### config.mk
export PLATFORM = asap7
export DESIGN_NAME = pc_stack
export DESIGN_NICKNAME = d
export VERILOG_FILES = /design/src/rtl/pc_stack.sv
export SDC_FILE = /design/constraint.sdc
export NUM_CORES = 1
export LEC_CHECK = 0
export ABC_AREA = 1
export BUFFER_PORTS_ARGS = -buffer_cell BUFx2_ASAP7_75t_R
export CAP_MARGIN = 40
export CORE_UTILIZATION = 50
export CORNER = WC
export CTS_BUF_LIST = BUFx8_ASAP7_75t_R
export DETAILED_ROUTE_END_ITERATION = 10
export HOLD_SLACK_MARGIN = 5.0
export PLACE_DENSITY = 0.79
export SYNTH_ARGS = -nofsm -noshare
export SYNTH_HDL_FRONTEND = slang
export SYNTH_SLANG_ARGS = --single-unit
### constraint.sdc
# times in ps, capacitances in fF
create_clock -name clk -period 300 [get_ports clk]
set_clock_uncertainty 15 [all_clocks]
set_input_delay 15 -clock clk [delete_from_list [all_inputs] [get_ports clk]]
set_output_delay 15 -clock clk [all_outputs]
set_load 3 [all_outputs]
### src/rtl/pc_stack.sv
// rtl/pc_stack.sv - subroutine return-address stack and PC-load source for the program counter
// Optional sticky overflow/underflow flags are built when PC_STACK_FLAGS_EN is defined.
module pc_stack #(
  parameter int DEPTH = 3,
  parameter int AW    = 12
) (
  input  logic          clk,
  input  logic          rst,
  input  logic [2:0]    cycle,
  input  logic [AW-1:0] pcAddr,
  input  logic          jumpReq,
  input  logic          pushReq,
  input  logic          popReq,
  input  logic [AW-1:0] target,
  output logic          pcLoad,
  output logic [AW-1:0] pcNew,
  output logic [1:0]    depth,
  output logic          stkOvf,
  output logic          stkUnf,
  input  logic          clrFlags
);

  localparam int              PW        = (DEPTH > 1) ? $clog2(DEPTH) : 1;
  localparam logic [PW-1:0]   PTR_MAX   = PW'(DEPTH - 1);
  localparam logic [1:0]      DEPTH_MAX = 2'(DEPTH);
  localparam logic [2:0]      CYC_X3    = 3'd7;

  logic [AW-1:0] mem_q [DEPTH];
  logic [PW-1:0] ptr_q, ptr_d;
  logic [PW-1:0] ptr_inc, ptr_dec;
  logic [1:0]    depth_q, depth_d;

  logic at_x3;
  logic do_pop, do_push, do_jump;
  logic ovf_evt, unf_evt;

  // Requests are only honoured in X3; pop outranks push, push outranks jump.
  assign at_x3   = (cycle == CYC_X3);
  assign do_pop  = ~rst & at_x3 & popReq;
  assign do_push = ~rst & at_x3 & pushReq & ~popReq;
  assign do_jump = ~rst & at_x3 & jumpReq & ~popReq & ~pushReq;

  assign ptr_inc = (ptr_q == PTR_MAX) ? '0 : ptr_q + 1'b1;
  assign ptr_dec = (ptr_q == '0) ? PTR_MAX : ptr_q - 1'b1;

  assign ovf_evt = do_push & (depth_q == DEPTH_MAX);
  assign unf_evt = do_pop & (depth_q == 2'd0);

  assign pcLoad = do_pop | do_push | do_jump;
  assign pcNew  = do_pop ? mem_q[ptr_dec] : target;
  assign depth  = depth_q;

  always_comb begin
    ptr_d   = ptr_q;
    depth_d = depth_q;
    if (do_pop) begin
      ptr_d = ptr_dec;
      if (depth_q != 2'd0) begin
        depth_d = depth_q - 2'd1;
      end
    end else if (do_push) begin
      ptr_d = ptr_inc;
      if (depth_q != DEPTH_MAX) begin
        depth_d = depth_q + 2'd1;
      end
    end
  end

  always_ff @(posedge clk) begin
    if (rst) begin
      ptr_q   <= '0;
      depth_q <= '0;
      for (int i = 0; i < DEPTH; i++) begin
        mem_q[i] <= '0;
      end
    end else begin
      ptr_q   <= ptr_d;
      depth_q <= depth_d;
      // On overflow the slot at ptr holds the oldest entry, so it is simply overwritten.
      if (do_push) begin
        mem_q[ptr_q] <= pcAddr;
      end
    end
  end

`ifdef PC_STACK_FLAGS_EN
  logic ovf_q, ovf_d;
  logic unf_q, unf_d;

  always_comb begin
    ovf_d = ovf_q;
    unf_d = unf_q;
    if (clrFlags) begin
      ovf_d = 1'b0;
      unf_d = 1'b0;
    end
    if (ovf_evt) ovf_d = 1'b1;
    if (unf_evt) unf_d = 1'b1;
  end

  always_ff @(posedge clk) begin
    if (rst) begin
      ovf_q <= 1'b0;
      unf_q <= 1'b0;
    end else begin
      ovf_q <= ovf_d;
      unf_q <= unf_d;
    end
  end

  assign stkOvf = ovf_q;
  assign stkUnf = unf_q;
`else
  logic unused_flag_inputs;
  assign unused_flag_inputs = clrFlags ^ ovf_evt ^ unf_evt;
  assign stkOvf = 1'b0;
  assign stkUnf = 1'b0;
`endif

endmodule
# After elaboration in Yosys (flattened, before gate mapping)

Memories as Yosys holds them, arrays and structs flattened.
Index checks and enable logic that the tools add are counted.

Input port bits: 33
Memory bits (writable): 36
Register bits after elaboration: 4
Word-level logic and storage cells: 46
Output and inout bits: 17
Memories kept: 1

Memories:

| memory | words | width | rd ports | clocked after Yosys merged registers in | wr ports | line | source |
|---|---|---|---|---|---|---|---|
| mem_q  | 3     | 12    | 1        | 0                                       | 3        | 28   | `logic [AW-1:0] mem_q [DEPTH];` |

Multiplexer cells: 17
Bitwise operators: 12
Add/subtract/negate cells: 4
Equal/unequal tests: 4
Reductions and logical operators: 6

Operators by type and width:

| kind                | number |
|---|---|
| $mux 12             | 2 |
| $mux 2              | 9 |
| $reduce_or 12->1    | 1 |
| $and 1x1->1         | 7 |
| $mux 1              | 6 |
| $reduce_bool 2->1   | 3 |
| $add 2x1->2 const B | 2 |
| $sub 2x1->2 const B | 2 |
| $eq 3x3->1 const B  | 1 |
| $not 1->1           | 3 |
| $reduce_and 3->1    | 1 |
| $eq 2x2->1 const B  | 1 |
| $logic_not 2->1     | 1 |
| $ne 2x1->1 const B  | 1 |
| $ne 2x2->1 const B  | 1 |
| $or 1x1->1          | 2 |

# Depth between registers and ports, before layout

Gate-level depths: netlist (run 1).

Word-level depth: 9
Depth in mapped cells: 8
Gate-level depth less buffers: 6

# Least setup slack after synthesis (run 1)

Ideal clock, no wire load.

Path kind: register -> register
Start: register ptr_q[1]
End: memory mem_q[2][10]
Library setup time: 29.9 ps
Buffers on the path: 1
Clock period less this slack: 344.1 ps
Path slack: -44.1 ps
Required time: 255.1 ps
Stages on the path, launching flop included: 7
Arrival time: 299.2 ps
Cell sequence: DFFHQNx1 > INVx1 > NAND2x1 > INVx1 > AO21x2 > BUFx6f > OAI21x1

RTL lines:

| element                | line | source |
|---|---|---|
| from (decl)            | 29   | `logic [PW-1:0] ptr_q, ptr_d;` |
| from (signal assigned) | 77   | `ptr_q <= ptr_d;` |
| to (decl)              | 28   |  |

# Final worst setup path (run 1)

Start: register ptr_q[0]
End: output port pcNew[2]

Longest elaborated chain between the ends: 4
Elaborated cells between the ends (all ways): 5
Those cells by class: 1 x add/sub; 2 x mux; 1 x reduce/logical; 1 x memory

RTL lines:

| element                                               | line | source |
|---|---|---|
| $sub 2x1->2 / $logic_not 2->1 (equally long branches) | 44   | `assign ptr_dec = (ptr_q == '0) ? PTR_MAX : ptr_q - 1'b1;` |
| $mux 2 *                                              | 44   |  |
| $mem_v2 3x12 *                                        | --   |  |
| $mux 12 *                                             | 50   | `assign pcNew = do_pop ? mem_q[ptr_dec] : target;` |
| to (decl)                                             | 16   | `output logic [AW-1:0] pcNew,` |

Every way passes the cells marked *; elsewhere a longest branch is shown, timed or not.

==> run summary, run 1 <==
Rows: 30
largest net degree at the start of global routing: 19
Non-Filler Instances: 371
critical path launch point type: flip-flop
Net Sw Power: 0.0768 mW
die width: 10.2 um
global placement routability congestion: 0.513
DRT Pass-1 Iters: 3
synthesized area: 34.0 um2
Antenna Cells: 0
sequential power share: 44.6%
sequential share of the synthesized area: 34.3%
GRT overflow: 0
VDD IR max: 0.00303 V
Area growth, synth to finish: 26.9%
Reg area: 11.7 um2
Setup WS pre-CTS: -41.5 ps
Multi-input gate area: 19.4 um2
number of global-route vias before repair: 2401
first-pass GRT wire length: 1.06 mm
Avg Cell Area, Syn: 0.153 um2
Initial DRC Count: 17
core box area: 66.5 um2
Worst Path Max Fanout: 5
DP HPWL: 464 um
number of vias in the routed layout: 2446
IO Count: 50
Filler Cells Inserted: 336
Final Max Tran Viols: 0
Clock power frac: 35.2%
library cells used by synthesis: 28
Inst Count DP: 337
commonest non-fill, non-tap cell in the layout: BUFx2
Final WS setup: -110 ps
min-delay src: pcAddr[8]
crit path from: ptr_q[0]
Worst-Skew Late Latency: 67 ps
sw frac: 26.9%
post-synth top area share: 34.3%
die area: 105 um2
CTS tree: built
DRC violation count after routing: 0
drt total wl: 668 um
reg2reg start: ptr_q[0]
gr usage total: 8.06%
failing checks: setup timing
Synth area leader: DFFHQNx1
highest-count cells in the layout ignoring fill and taps: BUFx2 (63), OAI21x1 (50), DFFHQNx1 (40)
CP required: 270 ps
clock slew at the register clock pins of the worst setup and hold paths: 25 ps
Slew @ Worst Pin: 112 ps
vias per cell: 6.59
synth top area cells: DFFHQNx1 (34%), NAND3x1 (17%), OAI21x1 (17%), OA22x2 (5.1%), BUFx12f (3.1%)
Post-synth top flop: DFFHQNx1
Leak: 574 nW
Port Buffers: 46
FF+latch count, synth: 40
Setup-failing EPs final: 37
Int Pwr: 0.208 mW
Routed Antenna Nets: 0
CTS root buf: BUFx8
critical path class: reg2out
Max transition margin: 65.0%
Die Ht: 10.2 um
number of hold violations in the final report: 0
FMAX: 2.44 GHz
Synth Instances: 223
Initial Utilization: 51.2%
CTS Sinks: 40
Final Power: 0.285 mW
RSZ-0062 raised after global routing: true
share of post-route cells with drive strength above 1: 46.3%
Async SR Flop Fraction: 0%
max-cap viol count: 0
Setup crit end kind: primary output
Comb pwr share: 20.2%
clock buffer depth: 2
routed len/inst: 1.80 um
Num CTS Buffers: 5
Final Critical Period: 410 ps
yosys warns: 1
Hold Path Class: in2reg
worst path arrival time: 380 ps
status: finished, violations left
final cycle utilization of the critical path: 137%
depth of the CTS H-tree: 2
# nets final: 343
pwr dens: 6600 nW/um2
## metrics by stage
step / TNS (ps) / instance area (um2) / utilization, % / hold WS, ps
2_1_floorplan: -1049 / 34.2 / - / 14.3
3_3_place_gp: -1376 / 39.0 / 58.6 / 53.6
3_5_place_dp: -1432 / 39.0 / 58.6 / 54.7
4_1_cts: -1901 / 42.3 / 63.6 / 5.59
5_1_grt: -2742 / 43.2 / 64.9 / 6.47
6_report: -2332 / 43.2 / 64.9 / 5.06
## routing by layer
| metal | wire, um | global-route usage [%] | up-vias |
|---|---|---|---|
| M3 | 334 | 16.5 | 128 |
| M7 | 0 | 0 | - |
| M1 | - | - | 957 |
| M4 | 64 | 2.39 | 33 |
| M6 | 0 | 0 | 0 |
| M2 | 238 | 17.4 | 1328 |
| M5 | 31 | 2.82 | 0 |
## Yosys cell counts (3+ instances only)
cell and instances:
OAI21x1 50, DFFHQNx1 40, NAND3x1 37, OA22x2 12
AND2x2 11, INVx1 11, AO21x1 10, NAND2x1 7
BUFx2 5, BUFx6f 5, BUFx12f 4, OAI22x1 4
AO21x2 3, AOI21x1 3, INVx2 3
## critical path, stage by stage (launching register included)
cell and delay (ps):
DFFHQNx1 95, INVx2 28, NAND2x2 24, NAND2x1 33
BUFx3 43, OAI22x1 19, OA22x2 42, BUFx6f 28
## cell type report
type                    count  area share (%)
clock buffers               6            2.43
clock inverters             2           0.405
inverters                  14            1.76
multi-input cells         152            44.8
flip-flops and latches     40            27.0
well taps                  60            4.05
tie cells                   2           0.203
repair buffers             95            19.3
## final timing paths
kind,end,slack [ps],cells past startpoint
max,pcNew[2],-110,7
min,mem_q[2][8],5,4
max reg2reg,mem_q[2][11],-49,6
min reg2reg,mem_q[0][11],62,1
## sequential cells by signal (all words and copies together) (netlist names)
name / cells
mem_q: 36
depth: 2
ptr_q: 2
## power groups by stage
stage	Combinational, mW	Clock (mW)	Sequential, mW
floorplan	0.0319	0	0.131
global placement	0.0473	0	0.131
detailed placement	0.0476	0	0.131
CTS	0.0543	0.100	0.127
global route	0.0599	0.104	0.127
finish	0.0576	0.100	0.127
## timing repair
| item | CTS | global route |
|---|---|---|
| setup buffers | 3 | 6 |
| hold endpoints to repair | 38 | 0 |
| pin swaps | 6 | 11 |
| gates resized for setup | 24 | 16 |
| hold buffers | 13 | 0 |
| endpoints found under the setup margin | 37 | 48 |
| cloned | 3 | 2 |
## cell families after synthesis
family | count (synthesis) | synth area share [%]
compound gates | 86 | 30.2
simple gates | 63 | 25.7
flops | 40 | 34.3
buf+inv | 33 | 9.77
other cells | 1 | 0.129
No activity file was read; power rests on OpenSTA's default activity.
==> run 2: changes to the inputs <==
BUFFER_PORTS_ARGS = not set   (was -buffer_cell BUFx2_ASAP7_75t_R)
CORE_MARGIN = 1   (was not set)
DONT_BUFFER_PORTS = 1   (was not set)
PLACE_DENSITY = 0.72   (was 0.79)
==> run 2 against run 1 <==
  * The flow still finishes with violations (setup timing)
  * Clock power is essentially flat
  * Count of clock-buffer cells in the layout is the same
  * Sequential share of layout area grew 1.2 points
  * Global-route usage grew 0.15 points
  * Utilization shrank 2.7 points
  * Cell count shrank 6.2%
  * Die area is the same
  * Design area shrank 4.1%
  * Critical endpoint is now pcNew[5]
  * Combinational power shrank 10%
  * Worst setup slack gained 20 ps
  * Flip-flop and latch count is the same
==> run summary, run 2 (same netlist as run 1, synthesis figures left out) <==
status: finished, violations left
failing checks: setup timing
global placement routability congestion: 0.497
routed len/inst: 1.89 um
reg2reg start: ptr_q[1]
DRC violation count after routing: 0
Reg2Reg Setup Slack: -20 ps
largest net degree at the start of global routing: 19
Routed Antenna Nets: 0
CP required: 270 ps
DP HPWL: 457 um
VDD IR max: 0.00218 V
Max stage delay on crit path: 95 ps
Leak: 539 nW
Worst-Skew Late Latency: 69 ps
gr usage total: 8.21%
Area growth, synth to finish: 21.6%
first-pass GRT wire length: 1.04 mm
Area after DPL: 35.1 um2
worst path arrival time: 360 ps
min-delay src: pcAddr[5]
critical path class: reg2out
number of vias in the routed layout: 2298
Initial Utilization: 51.2%
Die Ht: 10.2 um
slowest cell on the critical path: DFFHQNx1
max-cap viol count: 0
CTS Sinks: 40
Port Buffers: 0
Layout Utilization: 62.3%
pwr dens: 6750 nW/um2
Setup-failing EPs final: 37
CTS tree: built
buffers plus inverters on the worst setup path: 2
Max transition margin: 56.7%
Antenna Cells: 0
clock slew at the register clock pins of the worst setup and hold paths: 25 ps
number of hold violations in the final report: 0
Final Critical Period: 390 ps
vias per cell: 6.60
Final Max Tran Viols: 0
number of global-route vias before repair: 2238
# nets final: 320
Initial DRC Count: 17
depth of the CTS H-tree: 2
cell count of the worst reg-to-reg path: 6
Num CTS Buffers: 5
core box area: 66.5 um2
Final WS setup: -90.1 ps
Largest Register: mem_q
die area: 105 um2
Slew @ Worst Pin: 139 ps
Hold Path Stages: 4
final cycle utilization of the critical path: 130%
GRT overflow: 0
Worst Path Max Fanout: 5
critical path launch point type: flip-flop
Rows: 30
CTS root buf: BUFx8
commonest non-fill, non-tap cell in the layout: BUFx2
Setup crit end kind: primary output
DRT Pass-1 Iters: 4
Hold Path Class: in2reg
FMAX: 2.56 GHz
cell chain of the critical path: INVx2 > NAND2x2 > NAND2x1 > BUFx3 > OAI21x1 > AO21x2
die width: 10.2 um
share of post-route cells with drive strength above 1: 46.2%
highest-count cells in the layout ignoring fill and taps: BUFx2 (52), OAI21x1 (50), DFFHQNx1 (40)
max reg flops: 36
RSZ-0062 raised after global routing: true
Post-Layout Inst Area: 41.4 um2
IO Count: 50
Critical R2R Capture: mem_q[2][2]
clock buffer depth: 2
hold endpoint: mem_q[2][5]
drt total wl: 658 um
cell family with most CP delay: flip-flops
-- run 2: worst max path at each step --
stage | start | to | slack [ps] | cells after the start
2_1_floorplan | ptr_q[1] | pcNew[2] | -40 | 6
3_3_place_gp | ptr_q[0] | pcNew[7] | -30 | 6
3_5_place_dp | ptr_q[1] | pcNew[6] | -33 | 6
4_1_cts | ptr_q[1] | pcNew[4] | -88 | 6
5_1_grt | ptr_q[0] | pcNew[9] | -103 | 6
6_report | ptr_q[1] | pcNew[5] | -90 | 6
-- run 2: routing by layer --
layer | global-route usage (%) | up-vias | routed length [um]
M3 | 16.4 | 112 | 320
M4 | 2.91 | 40 | 62
M2 | 17.3 | 1238 | 239
M7 | 0 | - | 0
M6 | 0 | 0 | 0
M1 | - | 908 | -
M5 | 3.36 | 0 | 37
-- run 2: area by class of cell --
cell class,instances,area (um2)
Fill cell,338,25.1
Multi-Input combinational cell,152,19.9
Sequential cell,40,11.7
Timing Repair Buffer,72,6.07
Tap cell,60,1.75
Clock buffer,6,1.05
Inverter,14,0.714
Clock inverter,2,0.175
Tie cell,2,0.0875
-- run 2: worst min-delay path, delay by kind of cell --
kind            cells  cell delay, ps
buf+inv             2              57
simple gates        1              24
compound gates      1              13
-- run 2: report_power, final --
part,total (mW),switching [mW],internal [mW]
Clock,0.100,0.0445,0.0559
Combinational,0.0517,0.0301,0.0211
Sequential,0.127,0.000902,0.126
-- run 2: metrics by stage --
| step | std cells | hold slack, ps | total power, mW | setup TNS, ps | setup WS [ps] |
|---|---|---|---|---|---|
| floorplan | 224 | 14.3 | 0.163 | -1049 | -39.9 |
| global placement | 287 | -7.50 | 0.166 | -784 | -30.4 |
| detailed placement | 287 | -7.00 | 0.166 | -826 | -32.8 |
| CTS | 346 | 5.22 | 0.277 | -1411 | -88.1 |
| global route | 348 | 5.04 | 0.286 | -1894 | -103 |
| finish | 348 | 5.68 | 0.279 | -1482 | -90.1 |
-- run 2: what timing repair did --
item | 4_1_cts | 5_1_grt
endpoints found under the hold margin | 40 | 0
gates cloned | 2 | 1
setup buffers | 5 | 1
resized for setup | 19 | 18
setup endpoints to repair | 37 | 50
hold buffers | 44 | 0
pin swaps | 5 | 15
==> run 3: changes to the inputs <==
HOLD_SLACK_MARGIN = 10.0   (was 5.0)
MAX_ROUTING_LAYER = M5   (was not set)
PLACE_DENSITY = 0.7   (was 0.72)
clock period = 462 ps   (was 300 ps; I/O delays follow)
==> run 3 against run 2 <==
  * The flow now finishes without violations
  * Highest routed layer unchanged
  * Cell count decreased by 3.4%
  * Largest power group unchanged
  * First-iteration DRC count decreased by 18%
  * Power decreased by 39%
  * Sequential power decreased by 35%
  * Register-to-register slack improved by 60 ps
  * Clock power decreased by 38%
  * Global-route usage increased by 2.2 points
  * Non-clock buffer count decreased by 9
  * Utilization decreased by 3.4 points
  * Combinational power decreased by 48%
==> run summary, run 3 (same netlist as run 1, synthesis figures left out) <==
status: finished clean
CP required: 424 ps
min-delay src: cycle[0]
die width: 10.2 um
Routed Antenna Nets: 0
GRT overflow: 0
Comb pwr share: 15.6%
Critical R2R Capture: mem_q[2][2]
crit path from: ptr_q[0]
clock buffer depth: 2
Num CTS Buffers: 5
Setup WS pre-CTS: 77.3 ps
worst path arrival time: 404 ps
reg2reg start: ptr_q[1]
gr usage total: 10.4%
Area after DPL: 34.0 um2
Filler Cells Inserted: 362
# nets final: 308
Worst-Skew Late Latency: 67 ps
clock slew at the register clock pins of the worst setup and hold paths: 22 ps
routed len/inst: 1.88 um
critical path launch point type: flip-flop
FMAX: 2.26 GHz
max reg flops: 36
Port Buffers: 0
first-pass GRT wire length: 1.04 mm
Setup crit end kind: primary output
Final Power: 0.172 mW
largest net degree at the start of global routing: 19
CTS root buf: BUFx8
final cycle utilization of the critical path: 95.8%
Hold Path Stages: 4
Initial Utilization: 51.2%
critical path class: reg2out
Initial DRC Count: 14
CTS Sinks: 40
depth of the CTS H-tree: 2
Hold Path Class: in2reg
number of global-route vias before repair: 2233
sequential power share: 48.2%
Clock power frac: 36.2%
Final Max Tran Viols: 0
Reg2Reg Setup Slack: 40 ps
setup bufs post-CTS: 0
number of hold violations in the final report: 0
Final WS setup: 19.4 ps
Die Ht: 10.2 um
Net Sw Power: 0.0454 mW
Antenna Cells: 0
DP HPWL: 440 um
Rows: 30
VDD IR max: 0.00140 V
Int Pwr: 0.126 mW
core box area: 66.5 um2
commonest non-fill, non-tap cell in the layout: BUFx2
drt total wl: 631 um
Post-Layout Inst Area: 39.1 um2
max-cap viol count: 0
highest-count cells in the layout ignoring fill and taps: BUFx2 (59), OAI21x1 (50), DFFHQNx1 (40)
DRT Pass-1 Iters: 2
CP endpoint: pcNew[11]
pwr dens: 4390 nW/um2
Area growth, synth to finish: 14.9%
share of post-route cells with drive strength above 1: 38.8%
global placement routability congestion: 0.544
RSZ-0062 raised after global routing: false
vias per cell: 6.62
Max transition margin: 58.1%
final setup TNS: 0 ps
Largest Register: mem_q
Leak: 485 nW
Worst Path Max Fanout: 9
die area: 105 um2
Final Critical Period: 443 ps
Setup-failing EPs final: 0
DRC violation count after routing: 0
CTS tree: built
cell count of the worst reg-to-reg path: 8
number of vias in the routed layout: 2225
IO Count: 50
Slew @ Worst Pin: 134 ps
sw frac: 26.4%
## run 3: changes by cell type in the layout (fill, tap and decap cells not counted), sizes merged
| cell | previous run | this run |
|---|---|---|
| AO21 | 16 | 13 |
| BUF | 78 | 69 |
## run 3: how the worst min path moves through the flow
stage,end
global placement,depth[0]
detailed placement,ptr_q[1]
CTS,ptr_q[0]
floorplan,mem_q[0][0]
finish,ptr_q[0]
global route,mem_q[1][6]
## run 3: worst max-delay path: stages (launching register included)
cell and delay, ps:
DFFHQNx1 97, INVx1 40, NAND2x2 41, BUFx3 51
OA22x2 42, OAI21x1 16, AO21x1 49
## run 3: power groups by stage
stage               Combinational, mW  Sequential [mW]  Clock (mW)
detailed placement             0.0204           0.0855           0
global route                   0.0279           0.0828      0.0647
global placement               0.0203           0.0855           0
CTS                            0.0266           0.0827      0.0622
finish                         0.0267           0.0828      0.0621
floorplan                      0.0203           0.0854           0
## run 3: per-layer routing
| metal | track usage (%) | wire length (um) | up-vias |
|---|---|---|---|
| M1 | - | - | 881 |
| M6 | - | 0 | 0 |
| M3 | 16.5 | 316 | 97 |
| M4 | 2.91 | 49 | 32 |
| M5 | 2.82 | 29 | 0 |
| M2 | 16.7 | 235 | 1215 |
| M7 | - | 0 | - |
## run 3: metrics by stage
stage                     cells  hold slack (ps)  util [%]
after global routing        336             14.2      58.8
after CTS                   336             12.0      58.6
after floorplan             224             22.4         -
after detailed placement    276             1.04      51.2
after global placement      276            0.541      51.2
final                       336             11.9      58.8
## run 3: final cells by class
class / instances / area (um2) / share of cell area, %
inverter: 14 / 0.671 / 1.72
timing repair buffer: 63 / 4.68 / 12.0
sequential: 40 / 11.7 / 29.8
clock inverter: 2 / 0.0875 / 0.224
tie: 2 / 0.0875 / 0.224
clock buffer: 6 / 1.05 / 2.68
tap: 60 / 1.75 / 4.47
multi-input combinational: 149 / 19.1 / 48.9
## run 3: what timing repair did
| action | in CTS | in global routing |
|---|---|---|
| setup endpoints to repair | 0 | 11 |
| hold buffers | 52 | 0 |
| resized for setup | 0 | 4 |
| hold endpoints to repair | 40 | 0 |
